<file path="src/rtl/lockstep_cmp.sv">
// -----------------------------------------------------------------------------
// lockstep_cmp
//
// Purpose:
//   Checker stage that sits right after the dual-core lockstep delay register.
//   Lane 0 of each OBI request bus carries the master core (already delayed by
//   NCYCLES), lane 1 carries the live shadow core. The two lanes are compared
//   every cycle once the pipelines have filled. A divergence raises a sticky
//   fault, bumps a saturating mismatch counter and, optionally, records
//   first-fault diagnostics for the safety controller.
//
// Configuration macro:
//   LOCKSTEP_CMP_CAPTURE_EN - when defined, builds the first-fault capture
//                             registers behind fault_chan_o / fault_addr_o.
//                             When undefined, both outputs are tied to zero.
//
// Parameters:
//   NCYCLES - lockstep delay of the upstream stage (ARM window length)
//   CNT_W   - width of the saturating mismatch counter
//
// Ports:
//   clk_i          in   clock
//   rst_i          in   asynchronous active-high reset
//   enable_i       in   lockstep mode enable (shared with the upstream stage)
//   clear_i        in   synchronous clear of fault, counter and capture
//   instr_req_i    in   aligned instruction requests, [0] master, [1] shadow
//   data_req_i     in   aligned data requests, same lane order
//   armed_o        out  high while comparisons are live (CHECK state)
//   fault_o        out  sticky divergence flag (FAULT state)
//   mismatch_cnt_o out  saturating count of mismatching cycles
//   fault_chan_o   out  first-fault channel: bit0 instr, bit1 data
//   fault_addr_o   out  lane-0 address at first fault
// -----------------------------------------------------------------------------

package lockstep_cmp_pkg;

    typedef struct packed {
        logic        req;
        logic        we;
        logic [3:0]  be;
        logic [31:0] addr;
        logic [31:0] wdata;
    } obi_req_t;

endpackage

module lockstep_cmp
    import lockstep_cmp_pkg::*;
#(
    parameter int unsigned NCYCLES = 2,
    parameter int unsigned CNT_W   = 8
) (
    input  logic                 clk_i,
    input  logic                 rst_i,
    input  logic                 enable_i,
    input  logic                 clear_i,
    input  obi_req_t [1:0]       instr_req_i,
    input  obi_req_t [1:0]       data_req_i,
    output logic                 armed_o,
    output logic                 fault_o,
    output logic [CNT_W-1:0]     mismatch_cnt_o,
    output logic [1:0]           fault_chan_o,
    output logic [31:0]          fault_addr_o
);

    localparam int unsigned ARM_W = (NCYCLES < 1) ? 1 : $clog2(NCYCLES + 1);
    localparam logic [ARM_W-1:0] ARM_LOAD = ARM_W'(NCYCLES);

    typedef enum logic [1:0] {
        ST_DISABLED = 2'd0,
        ST_ARM      = 2'd1,
        ST_CHECK    = 2'd2,
        ST_FAULT    = 2'd3
    } state_e;

    state_e            state_q, state_d;
    logic [ARM_W-1:0]  arm_cnt_q, arm_cnt_d;
    logic [CNT_W-1:0]  cnt_q, cnt_d;

    logic mm_instr;
    logic mm_data;
    logic mm;

    // Two lanes disagree if only one requests, or if both request and any
    // field that matters for that request differs. wdata only matters on
    // writes; an idle bus is never a mismatch regardless of stale fields.
    function automatic logic lane_mismatch(input obi_req_t m, input obi_req_t s);
        logic diff;
        diff = (m.req != s.req);
        if (m.req && s.req) begin
            if ((m.addr != s.addr) || (m.we != s.we) || (m.be != s.be)) begin
                diff = 1'b1;
            end
            if (m.we && s.we && (m.wdata != s.wdata)) begin
                diff = 1'b1;
            end
        end
        return diff;
    endfunction

    function automatic logic [CNT_W-1:0] sat_inc(input logic [CNT_W-1:0] v);
        return (&v) ? v : v + CNT_W'(1);
    endfunction

    assign mm_instr = lane_mismatch(instr_req_i[0], instr_req_i[1]);
    assign mm_data  = lane_mismatch(data_req_i[0], data_req_i[1]);
    assign mm       = mm_instr | mm_data;

    // State register
    always_ff @(posedge clk_i or posedge rst_i) begin
        if (rst_i) begin
            state_q   <= ST_DISABLED;
            arm_cnt_q <= '0;
            cnt_q     <= '0;
        end else begin
            state_q   <= state_d;
            arm_cnt_q <= arm_cnt_d;
            cnt_q     <= cnt_d;
        end
    end

    // Next-state logic
    always_comb begin
        state_d   = state_q;
        arm_cnt_d = arm_cnt_q;
        cnt_d     = cnt_q;

        case (state_q)
            ST_DISABLED: begin
                if (enable_i) begin
                    state_d   = ST_ARM;
                    arm_cnt_d = ARM_LOAD;
                end
            end

            ST_ARM: begin
                arm_cnt_d = arm_cnt_q - ARM_W'(1);
                if (!enable_i) begin
                    state_d = ST_DISABLED;
                end else if (arm_cnt_q == ARM_W'(1)) begin
                    state_d = ST_CHECK;
                end
            end

            ST_CHECK: begin
                // Losing enable voids this cycle's comparison: the lanes are
                // no longer guaranteed to be aligned. A clear in the same
                // cycle likewise suppresses the fault.
                if (!enable_i) begin
                    state_d = ST_DISABLED;
                end else if (mm && !clear_i) begin
                    state_d = ST_FAULT;
                    cnt_d   = sat_inc(cnt_q);
                end
            end

            ST_FAULT: begin
                if (clear_i) begin
                    if (enable_i) begin
                        state_d   = ST_ARM;
                        arm_cnt_d = ARM_LOAD;
                    end else begin
                        state_d = ST_DISABLED;
                    end
                end else if (mm) begin
                    cnt_d = sat_inc(cnt_q);
                end
            end

            default: begin
                state_d = ST_DISABLED;
            end
        endcase

        // Clear beats any same-cycle increment.
        if (clear_i) begin
            cnt_d = '0;
        end
    end

    // Outputs are pure state decodes, so they come straight off flops.
    always_comb begin
        armed_o = (state_q == ST_CHECK);
        fault_o = (state_q == ST_FAULT);
    end

    assign mismatch_cnt_o = cnt_q;

`ifdef LOCKSTEP_CMP_CAPTURE_EN
    logic        capture_evt;
    logic [1:0]  chan_q, chan_d;
    logic [31:0] addr_q, addr_d;

    // Same condition as the CHECK->FAULT transition above.
    assign capture_evt = (state_q == ST_CHECK) && enable_i && mm && !clear_i;

    always_comb begin
        chan_d = chan_q;
        addr_d = addr_q;
        if (clear_i) begin
            chan_d = '0;
            addr_d = '0;
        end else if (capture_evt) begin
            chan_d = {mm_data, mm_instr};
            addr_d = mm_data ? data_req_i[0].addr : instr_req_i[0].addr;
        end
    end

    always_ff @(posedge clk_i or posedge rst_i) begin
        if (rst_i) begin
            chan_q <= '0;
            addr_q <= '0;
        end else begin
            chan_q <= chan_d;
            addr_q <= addr_d;
        end
    end

    assign fault_chan_o = chan_q;
    assign fault_addr_o = addr_q;
`else
    assign fault_chan_o = '0;
    assign fault_addr_o = '0;
`endif

endmodule

</file>
<file path="config.mk">
export PLATFORM = ihp-sg13g2
export DESIGN_NAME = lockstep_cmp
export DESIGN_NICKNAME = d
export VERILOG_FILES = /design/src/rtl/lockstep_cmp.sv
export SDC_FILE = /design/constraint.sdc
export NUM_CORES = 1
export LEC_CHECK = 0
export ABC_AREA = 1
export BUFFER_PORTS_ARGS = -buffer_cell sg13g2_buf_2
export CAP_MARGIN = 15
export CORE_MARGIN = 20
export CORE_UTILIZATION = 41
export CTS_CLUSTER_DIAMETER = 150
export DETAILED_ROUTE_END_ITERATION = 10
export PLACE_DENSITY = 0.82
export SKIP_CTS_REPAIR_TIMING = 1
export SLEW_MARGIN = 20
export SYNTH_ARGS = -nofsm -noshare
export SYNTH_HDL_FRONTEND = slang
export SYNTH_SLANG_ARGS = --single-unit
</file>
<file path="constraint.sdc">
create_clock -name clk_i -period 1.25 [get_ports clk_i]
set_input_delay 0.125 -clock clk_i [delete_from_list [all_inputs] [get_ports clk_i]]
set_output_delay 0.125 -clock clk_i [all_outputs]
set_load 0.01 [all_outputs]
</file>
==> run metrics, run 1 <==
worst relative slew slack=90.8%; clk_skew=0.00154 ns; drt pass-1 iters=4; setup violators final=0; routed length on Metal3=9.47 mm; Rows=29; CTS sink count=12; die height=155 µm; Starting Density=43.2%; Max Root-Sink Buffers=2; DP Worst Slack=-0.107 ns; Max rail drop VDD=6.92 mV; area of the multi-input gates=4230 µm²; total grt overflow=0; fmax=841 MHz; outcome=completed; RSZ-0062 raised after global routing=yes; share of layout cells above drive strength 1=51.7%; CP required=1.31 ns; YS warnings=1; Slowest cell on crit path=nand4_1; vias in the first global route=4120; leading area contributor after synthesis=xnor2_1; Syn Std Cell Area=5410 µm²; worst setup margin=0.0613 ns; register bit total from synthesis=12; cells along the critical path=buf_2 > inv_2 > a22oi_1 > nand2_1 > nor2_2 > nand4_1 > nor2_2 > nand2_2 > nand2_2 > nand3_1 > nand2_2 > nand2_2 > nand2_2 > nand2_2; crit start category=input port; leakage=316 nW; Metal2 Wirelength=11.4 mm; Clock transition at path regs=0.05 ns; CTS tree=built; vias=3980; actual slew at the worst max-slew pin=0.230 ns; final number of max-transition violations=0; CP Max Fanout=7; fin crit share=95.1%; Clock Tree Root=buf_4; Worst Path Buf+Inv=2; PwrDens=239 nW/µm²; Synth top area share=23.4%; CP Capture Type=flop; Syn Area/Cell=10.6 µm²; GRT Total Usage=11.7%; max-fanout violation count=0; nets@finish=1118; TNS Setup=0 ns; Final ANT Viol Nets=0; WL/cell=26.1 µm; final core area utilization=67.2%; drt drc=0; Core Region=12500 µm²; crit path DAT=1.25 ns; DRT iter0 DRCs=171; total number of H-tree levels=1; library cells used by synthesis=28; Hold WC Path Type=input port to flop; final WL=21.7 mm; Die W=155 µm; area growth from synthesis to layout=55.6%; gate count of the mapped netlist=512; first-pass GRT wire length=30.6 mm; WHS=0.219 ns; Port Buffer Count=293; DP HPWL=20.1 mm; antenna violations before repair=0; Antenna Cells=0; routed wl Metal4=797 µm; final hold viol count=0; number of vias per cell=4.78; CP delay by family, top=simple AND/OR/NAND/NOR gates; CP max stage delay=0.15 ns; most used cell, CP=nand2_2; io pins=328; CP Class=input port to flop; Seq. cell area=588 µm²; Worst-Skew Late Latency=0.17 ns; pin count of the biggest net entering global routing=9; Max-cap violations=0; Fill cells=683; sequential share of the synthesized area=10.9%; fin crit period=1.19 ns; Num CTS Buffers=3; Placer Congestion=0.664; die area=24000 µm²; top post-synthesis cells by area=xnor2_1, nand2_1, dfrbpq_1; n_taps=0
## flip-flops by register name, summed over array words and instances (netlist names)
signal and cells:
state_q 2, mismatch_cnt_o 8, arm_cnt_q 2
## layer usage
layer   global-route usage [%]  vias to the layer above  part of all wire (%)
Metal4                   0.134                        2                   3.7
Metal5                       0                        -                0.0092
Metal2                    29.6                     1704                    53
Metal1                       -                     2137                     -
Metal3                    18.6                      137                    44
## power by group
group / switching (W) / total (W) / internal [W]
Combinational: 0.000558 / 0.00116 / 0.000597
Clock: 0.0000858 / 0.000174 / 0.0000885
Sequential: 0.0000461 / 0.000684 / 0.000638
Total: 0.000690 / 0.00201 / 0.00132
## through the flow
stage	total power, W	area, µm²	instances
after global placement	0.00174	8200	824
final	0.00201	8420	832
after detailed placement	0.00178	8200	824
after CTS	0.00196	8240	827
after global routing	0.00215	8420	832
after floorplan	0.00129	5650	545
## synthesized netlist by cell type, drive strengths merged
| cell type | instances |
|---|---|
| and2 | 2 |
| o21ai | 23 |
| nor2b | 10 |
| nand2b | 23 |
| a21o | 1 |
| a21oi | 8 |
| xnor2 | 87 |
| or2 | 2 |
| dfrbpq | 12 |
| inv | 51 |
| a22oi | 3 |
| buf | 35 |
| nand2 | 147 |
| nand4 | 1 |
| xor2 | 7 |
| nor2 | 75 |
| tielo | 1 |
| nand3 | 16 |
| nor3 | 8 |
## cell type report
cell class	instances	area share, %
multi-input cells	413	50.2
repair buffers	319	35.0
flip-flops and latches	12	6.99
inverters	51	4.38
tie cells	34	2.93
clock buffers	3	0.517
## worst register-to-register path: stages (launching register included)
cell	delay (ns)
dfrbpq_1	0.20
nand2_2	0.06
nor2b_2	0.06
nand2_1	0.08
nor2b_2	0.08
nand2_2	0.07
nor2b_2	0.06
a22oi_1	0.10
nand2_2	0.10
nand2_2	0.12
nand2_2	0.06
nand2_2	0.05
## layout by cell type (no fill, tap or decap)
master,n
or2_1,1
inv_4,7
nor3_2,1
buf_2,288
nand2b_1,23
xnor2_1,87
xor2_1,7
inv_2,29
buf_16,1
dfrbpq_1,12
nand2_2,54
nor2_1,41
tielo,34
nand3_1,16
buf_1,26
nor2b_2,6
nand2_1,93
a22oi_1,3
a21o_1,1
nor3_1,7
buf_4,3
buf_8,4
a21oi_1,6
o21ai_1,23
nand4_1,1
a21oi_2,2
nor2_2,34
and2_1,2
inv_1,15
nor2b_1,4
or2_2,1
## final timing paths
check	from	endpoint	slack, ns	cells after the start
max	data_req_i[123]	mismatch_cnt_o[4]	0.06	14
min	clear_i	state_q[0]	0.22	4
max reg2reg	mismatch_cnt_o[0]	mismatch_cnt_o[4]	0.10	11
min reg2reg	arm_cnt_q[0]	arm_cnt_q[0]	0.33	1
max in group asynchronous	rst_i	mismatch_cnt_o[1]	0.72	3
min in group asynchronous	rst_i	state_q[0]	0.23	2
## logic make-up (layout without fill, tap and decap cells)
group,count (synthesis),count (layout),share of synthesized area (%)
and+or+nand+nor,284,284,46.0
xor gates and xnor gates,94,94,25.2
buffers and inverters,86,373,11.6
AOI/OAI and AO/OA,35,35,6.14
DFF,12,12,10.9
other,1,34,0.134
Note: power is estimated with default switching activity, not from simulation.
==> run 2, diff against run 1 <==
--- a/config.mk
+++ b/config.mk
@@ -8,13 +8,15 @@
 export ABC_AREA = 1
 export BUFFER_PORTS_ARGS = -buffer_cell sg13g2_buf_2
 export CAP_MARGIN = 15
+export CELL_PAD_IN_SITES_DETAIL_PLACEMENT = 1
+export CELL_PAD_IN_SITES_GLOBAL_PLACEMENT = 1
 export CORE_MARGIN = 20
-export CORE_UTILIZATION = 41
+export CORE_UTILIZATION = 26
 export CTS_CLUSTER_DIAMETER = 150
 export DETAILED_ROUTE_END_ITERATION = 10
 export PLACE_DENSITY = 0.82
 export SKIP_CTS_REPAIR_TIMING = 1
-export SLEW_MARGIN = 20
+export SLEW_MARGIN = 30
 export SYNTH_ARGS = -nofsm -noshare
 export SYNTH_HDL_FRONTEND = slang
 export SYNTH_SLANG_ARGS = --single-unit
==> run 2 against run 1 <==
  * Global-route usage shrank 3.2 points
  * Largest power group unchanged
  * Sequential power about the same
  * Sequential share of layout area is 0.066 points lower
  * Critical endpoint is now mismatch_cnt_o[2]
  * Die area up 42%
  * Setup slack got worse by 0.0070 ns
  * Clock skew decreased by 0.00090 ns
  * Sequential cell count stayed put
  * Critical path depth stayed put
  * Combinational power is 3% higher
  * Wire length rose by 4.3%
  * Highest routed layer is now Metal4
  * Worst hold slack gained 0.053 ns
  * Final area increased by 0.95%
==> run metrics, run 2 (same netlist as run 1, synthesis figures left out) <==
Max Root-Sink Buffers=2 (unchanged); outcome=completed; total number of H-tree levels=1 (unchanged); Port Buffer Count=293 (unchanged); Metal2 Wirelength=12.7 mm (+11%); PwrDens=253 nW/µm² (+5.6%); max-fanout violation count=0 (unchanged); most common cell after layout, fill and taps aside=buf_2; final instance area=8500 µm² (+0.95%); fin crit period=1.20 ns (+0.00705 ns); Rows=37 (+28%); total placed cells including tap cells=823 (-0.12%); final WL=22.6 mm (+4.3%); actual slew at the worst max-slew pin=0.245 ns (+0.0143 ns); final std cells w/o fill=835 (+0.36%); setup violators final=0 (unchanged); CTS tree=built; io pins=328 (unchanged); worst relative slew slack=90.2% (-0.57 points); number of flip-flops in the largest register=8 (unchanged); Placer Congestion=0.624 (-6.1%); area of the multi-input gates=4280 µm² (+1.2%); Worst-Skew Late Latency=0.12 ns (-0.05 ns); Clock Tree Root=buf_8; Starting Density=26.8% (-16 points); Max-cap violations=0 (unchanged); WL/cell=27.1 µm (+4.0%); final number of max-transition violations=0 (unchanged); Hold WC Path Type=input port to flop; reg2reg start=mismatch_cnt_o[1]; leakage=687 nW (+120%); CP required=1.26 ns (-0.05 ns); final core area utilization=42.2% (-25 points); CP Launch Point=instr_req_i[107]; pin count of the biggest net entering global routing=9 (unchanged); Final ANT Viol Nets=0 (unchanged); drt pass-1 iters=4 (unchanged); vias in the first global route=4162 (+1.0%); fmax=836 MHz (-0.59%); Max rail drop VDD=7.69 mV (+11%); number of vias per cell=4.45 (-6.9%); CTS sink count=12 (unchanged); first-pass GRT wire length=31.3 mm (+2.1%); total grt overflow=0 (unchanged); routed length on Metal3=9.59 mm (+1.2%); DP HPWL=21.2 mm (+5.6%); Die W=184 µm (+19%); fin crit share=95.7% (+0.56 points); CP Capture Type=flop; CP Max Fanout=6 (-1); RSZ-0062 raised after global routing=yes; die height=184 µm (+19%); vias=3718 (-6.6%); routed wl Metal4=359 µm (-55%); CP Class=input port to flop; nets@finish=1121 (+0.27%); Placed Instance Area=8190 µm² (about the same); final hold viol count=0 (unchanged); die area=33900 µm² (+42%); crit start category=input port; Fill cells=1655 (+140%); Core Region=20100 µm² (+61%); crit path DAT=1.21 ns (-0.04 ns); n_taps=0 (unchanged); Seq. cell area=588 µm² (unchanged); clk_skew=0.000642 ns (-0.000897 ns); Hold Crit Start=clear_i; area growth from synthesis to layout=57.1%; Clock transition at path regs=0.03 ns (-0.02 ns); DRT iter0 DRCs=96 (-44%); TNS Setup=0 ns (unchanged); Antenna Cells=0 (unchanged); share of layout cells above drive strength 1=53.2% (+1.5 points); GRT Total Usage=8.52% (-3.2 points); Num CTS Buffers=3 (unchanged); antenna violations before repair=0 (unchanged); most frequent cells in the layout=buf_2, nand2_1, xnor2_1, nand2_2, nor2_2; drt drc=0 (unchanged)
-- run 2: per-stage QoR --
step / worst slack (ns) / hold WS (ns) / power [W]
6_report: 0.0543 / 0.272 / 0.00215
4_1_cts: -0.0215 / 0.286 / 0.00208
3_3_place_gp: -0.147 / 0.306 / 0.00177
2_1_floorplan: 0.127 / 0.277 / 0.00129
5_1_grt: -0.0691 / 0.290 / 0.00231
3_5_place_dp: -0.159 / 0.316 / 0.00180
-- run 2: layer usage --
metal   GRT usage [%]  part of all wire [%]
Metal5              0                     0
Metal3           13.2                    42
Metal4          0.187                   1.6
Metal2           21.7                    56
-- run 2: power breakdown --
part | internal [W] | switching (W)
Combinational | 0.000615 | 0.000580
Sequential | 0.000641 | 0.0000458
Clock | 0.000177 | 0.0000880
-- run 2: final timing paths --
check | endpoint | slack, ns | depth (start not counted)
hold reg to reg | mismatch_cnt_o[7] | 0.32 | 2
setup / recovery | mismatch_cnt_o[2] | 0.05 | 14
max in group asynchronous | mismatch_cnt_o[0] | 0.65 | 3
setup reg to reg | mismatch_cnt_o[0] | 0.06 | 11
min in group asynchronous | state_q[1] | 0.29 | 2
hold / removal | state_q[0] | 0.27 | 4
-- run 2: critical path, stage by stage --
cell     delay, ns
buf_2         0.06
xor2_1        0.12
nor2_2        0.08
nand2_2       0.06
nor2_2        0.06
nand3_1       0.10
nor2_2        0.09
nand2_2       0.06
nand2_2       0.04
nand3_1       0.11
nand2_2       0.08
buf_2         0.10
nand3_1       0.08
nand2_2       0.04
-- run 2: cell type report --
type	instances	share of cell area [%]
Multi-Input combinational cell	413	50.4
Sequential cell	12	6.92
Clock buffer	3	0.833
Timing Repair Buffer	322	34.7
Tie cell	34	2.90
Inverter	51	4.29
==> run 3, diff against run 2 <==
--- a/config.mk
+++ b/config.mk
@@ -5,13 +5,12 @@
 export SDC_FILE = /design/constraint.sdc
 export NUM_CORES = 1
 export LEC_CHECK = 0
-export ABC_AREA = 1
 export BUFFER_PORTS_ARGS = -buffer_cell sg13g2_buf_2
 export CAP_MARGIN = 15
 export CELL_PAD_IN_SITES_DETAIL_PLACEMENT = 1
 export CELL_PAD_IN_SITES_GLOBAL_PLACEMENT = 1
 export CORE_MARGIN = 20
-export CORE_UTILIZATION = 26
+export CORE_UTILIZATION = 24
 export CTS_CLUSTER_DIAMETER = 150
 export DETAILED_ROUTE_END_ITERATION = 10
 export PLACE_DENSITY = 0.82
==> run 3 against run 2 <==
  * Die area shrank 9.7%
  * Core utilization is 1.3 points lower
  * Power decreased by 10%
  * Critical endpoint is now mismatch_cnt_o[4]
  * Cell count shrank 23%
  * Wire length down 7.2%
  * Setup slack worse by 0.053 ns
  * Sequential power hardly changed
  * Synthesized cell count fell by 35%
  * Sequential share of layout area is 1.2 points higher
  * Fmax fell by 4.2%
  * Non-clock buffer count decreased by 4
==> run metrics, run 3 <==
outcome=completed; Synth top area share=42.4% (+19 points); YS warnings=1 (unchanged); PwrDens=264 nW/µm² (+4.5%); nets@finish=932 (-17%); Worst R2R Path Depth=8 (-3); Fill cells=1414 (-15%); RSZ-0062 raised after global routing=yes; Reg2Reg Setup Slack=0.03 ns (-0.03 ns); Starting Density=24.5% (-2.3 points); CP Max Fanout=8 (+2); routed length on Metal3=7.96 mm (-17%); fin crit share=99.9% (+4.2 points); Max rail drop VDD=2.71 mV (-65%); CTS sink count=12 (unchanged); crit start category=input port; fmax=801 MHz (-4.2%); clk_skew=0.00364 ns (+0.00299 ns); hold path depth=2 (-2); fin crit period=1.25 ns (+0.0529 ns); xor and xnor area share after synthesis=43.4% (+18 points); Max-cap violations=0 (unchanged); antenna violations before repair=0 (unchanged); Syn Std Cell Area=4380 µm² (-19%); Reg2Reg Capture Point=mismatch_cnt_o[1]; worst relative slew slack=92.7% (+2.5 points); Clock Tree Root=buf_4; Antenna Cells=0 (unchanged); CP Launch Point=instr_req_i[33]; Rows=35 (-5.4%); Hold WC Path Type=input port to flop; most frequent cells in the layout=buf_2, xnor2_1, nand4_1, tielo, buf_1; WHS=0.132 ns (-0.140 ns); Syn Area/Cell=13.1 µm² (+24%); number of vias per cell=4.78 (+7.4%); setup violators final=0 (unchanged); drt drc=0 (unchanged); simple logic cell fraction of the synthesized area=24.6% (-21 points); Num CTS Buffers=3 (unchanged); final number of max-transition violations=0 (unchanged); DP HPWL=19.6 mm (-7.3%); die height=175 µm (-5.0%); Metal2 Wirelength=12.6 mm (-0.98%); number of flip-flops in the largest register=8 (unchanged); post-layout power=0.00193 W (-10%); most numerous cell in the Yosys netlist=xnor2_1; WL/cell=32.5 µm (+20%); CP Capture Type=flop; routed wl Metal4=478 µm (+33%); Hold Crit Start=clear_i; vias in the first global route=3528 (-15%); largest family of logic cells by synthesized area=XOR/XNOR gates; total grt overflow=0 (unchanged); n_taps=0 (unchanged); vias=3094 (-17%); pin count of the biggest net entering global routing=9 (unchanged); post-synthesis compound-gate area fraction=7.04% (+0.90 points); share of layout cells above drive strength 1=47.9% (-5.3 points); prevailing post-synth register cell=dfrbpq_1; Clock transition at path regs=0.05 ns (+0.02 ns); die area=30600 µm² (-9.7%); Die W=175 µm (-5.0%); final WL=21.0 mm (-7.2%); Port Buffer Count=293 (unchanged); CP Class=input port to flop; GRT Total Usage=8.74% (+0.22 points); Final ANT Viol Nets=0 (unchanged); max-fanout violation count=0 (unchanged); CP required=1.31 ns (+0.05 ns); mux cell area share after synthesis=2.49% (+2.5 points); leading area contributor after synthesis=xnor2_1; first-pass GRT wire length=28.8 mm (-7.7%); crit path DAT=1.31 ns (+0.10 ns); total number of H-tree levels=1 (unchanged); Synth top cells by count=xnor2_1, buf_1, nand4_1; Max Root-Sink Buffers=2 (unchanged); drt pass-1 iters=4 (unchanged); DRT iter0 DRCs=145 (+51%); area growth from synthesis to layout=66.8%; reg2reg start=mismatch_cnt_o[2]; sequential share of the synthesized area=13.4% (+2.6 points); io pins=328 (unchanged); library cells used by synthesis=30 (+7.1%); register bit total from synthesis=12 (unchanged); actual slew at the worst max-slew pin=0.182 ns (-0.0625 ns); Core Region=17800 µm² (-11%); top post-synthesis cells by area=xnor2_1, dfrbpq_1, nand4_1; leakage=631 nW (-8.2%); gate count of the mapped netlist=334 (-35%); final hold viol count=0 (unchanged); Placer Congestion=0.662 (+6.1%); Worst-Skew Late Latency=0.18 ns (+0.06 ns); most common cell after layout, fill and taps aside=buf_2; CTS tree=built; Worst Hold End=mismatch_cnt_o[0]
[run 3: cell families (layout without fill, tap and decap cells)]
group	count (synthesis)	count (layout)
other cells	1	34
mux	6	6
compound gates	28	28
simple gates	108	108
flops	12	12
buf+inv	48	328
xor+xnor	131	131
[run 3: worst max path at each step]
stage | to | slack, ns | depth (start not counted)
after CTS | mismatch_cnt_o[4] | -0.06 | 9
after global routing | mismatch_cnt_o[1] | -0.10 | 9
after detailed placement | mismatch_cnt_o[4] | -0.25 | 9
final | mismatch_cnt_o[4] | 0.001 | 9
after global placement | mismatch_cnt_o[6] | -0.19 | 9
after floorplan | mismatch_cnt_o[1] | 0.02 | 9
[run 3: stage by stage]
stage	setup TNS, ns	instance area (µm²)	worst slack [ns]	util (%)	instances
2_1_floorplan	0	4620	0.0210	-	367
3_3_place_gp	-1.61	7140	-0.193	40.0	643
3_5_place_dp	-2.04	7140	-0.252	40.0	643
4_1_cts	-0.358	7190	-0.0633	40.3	647
5_1_grt	-0.563	7300	-0.101	40.9	647
6_report	0	7300	0.00134	40.9	647
[run 3: layer usage]
layer | track usage, % | vias up | share of wire (%)
Metal4 | 0.133 | 0 | 2.3
Metal1 | - | 1707 | -
Metal5 | 0 | - | 0
Metal2 | 24.1 | 1341 | 60
Metal3 | 12.2 | 46 | 38
[run 3: cell type report]
cell class / count / area, µm² / share of cell area, %
Clock buffer: 4 / 50.8 / 0.696
Inverter: 6 / 32.7 / 0.447
Multi-Input combinational cell: 273 / 3410 / 46.8
Sequential cell: 12 / 590 / 8.08
Tie cell: 34 / 247 / 3.38
Timing Repair Buffer: 318 / 2970 / 40.6
[run 3: report_power, final]
part	total, W	switching (W)	internal, W
clock network	0.000185	0.0000871	0.0000974
registers	0.000685	0.0000550	0.000630
logic	0.00106	0.000474	0.000584
total	0.00193	0.000616	0.00131
[run 3: critical path, stage by stage]
cell	delay, ns
buf_2	0.06
xnor2_1	0.10
nand4_1	0.14
nor4_2	0.20
nand4_1	0.18
o21ai_1	0.17
buf_8	0.13
a21oi_2	0.07
mux2_1	0.13
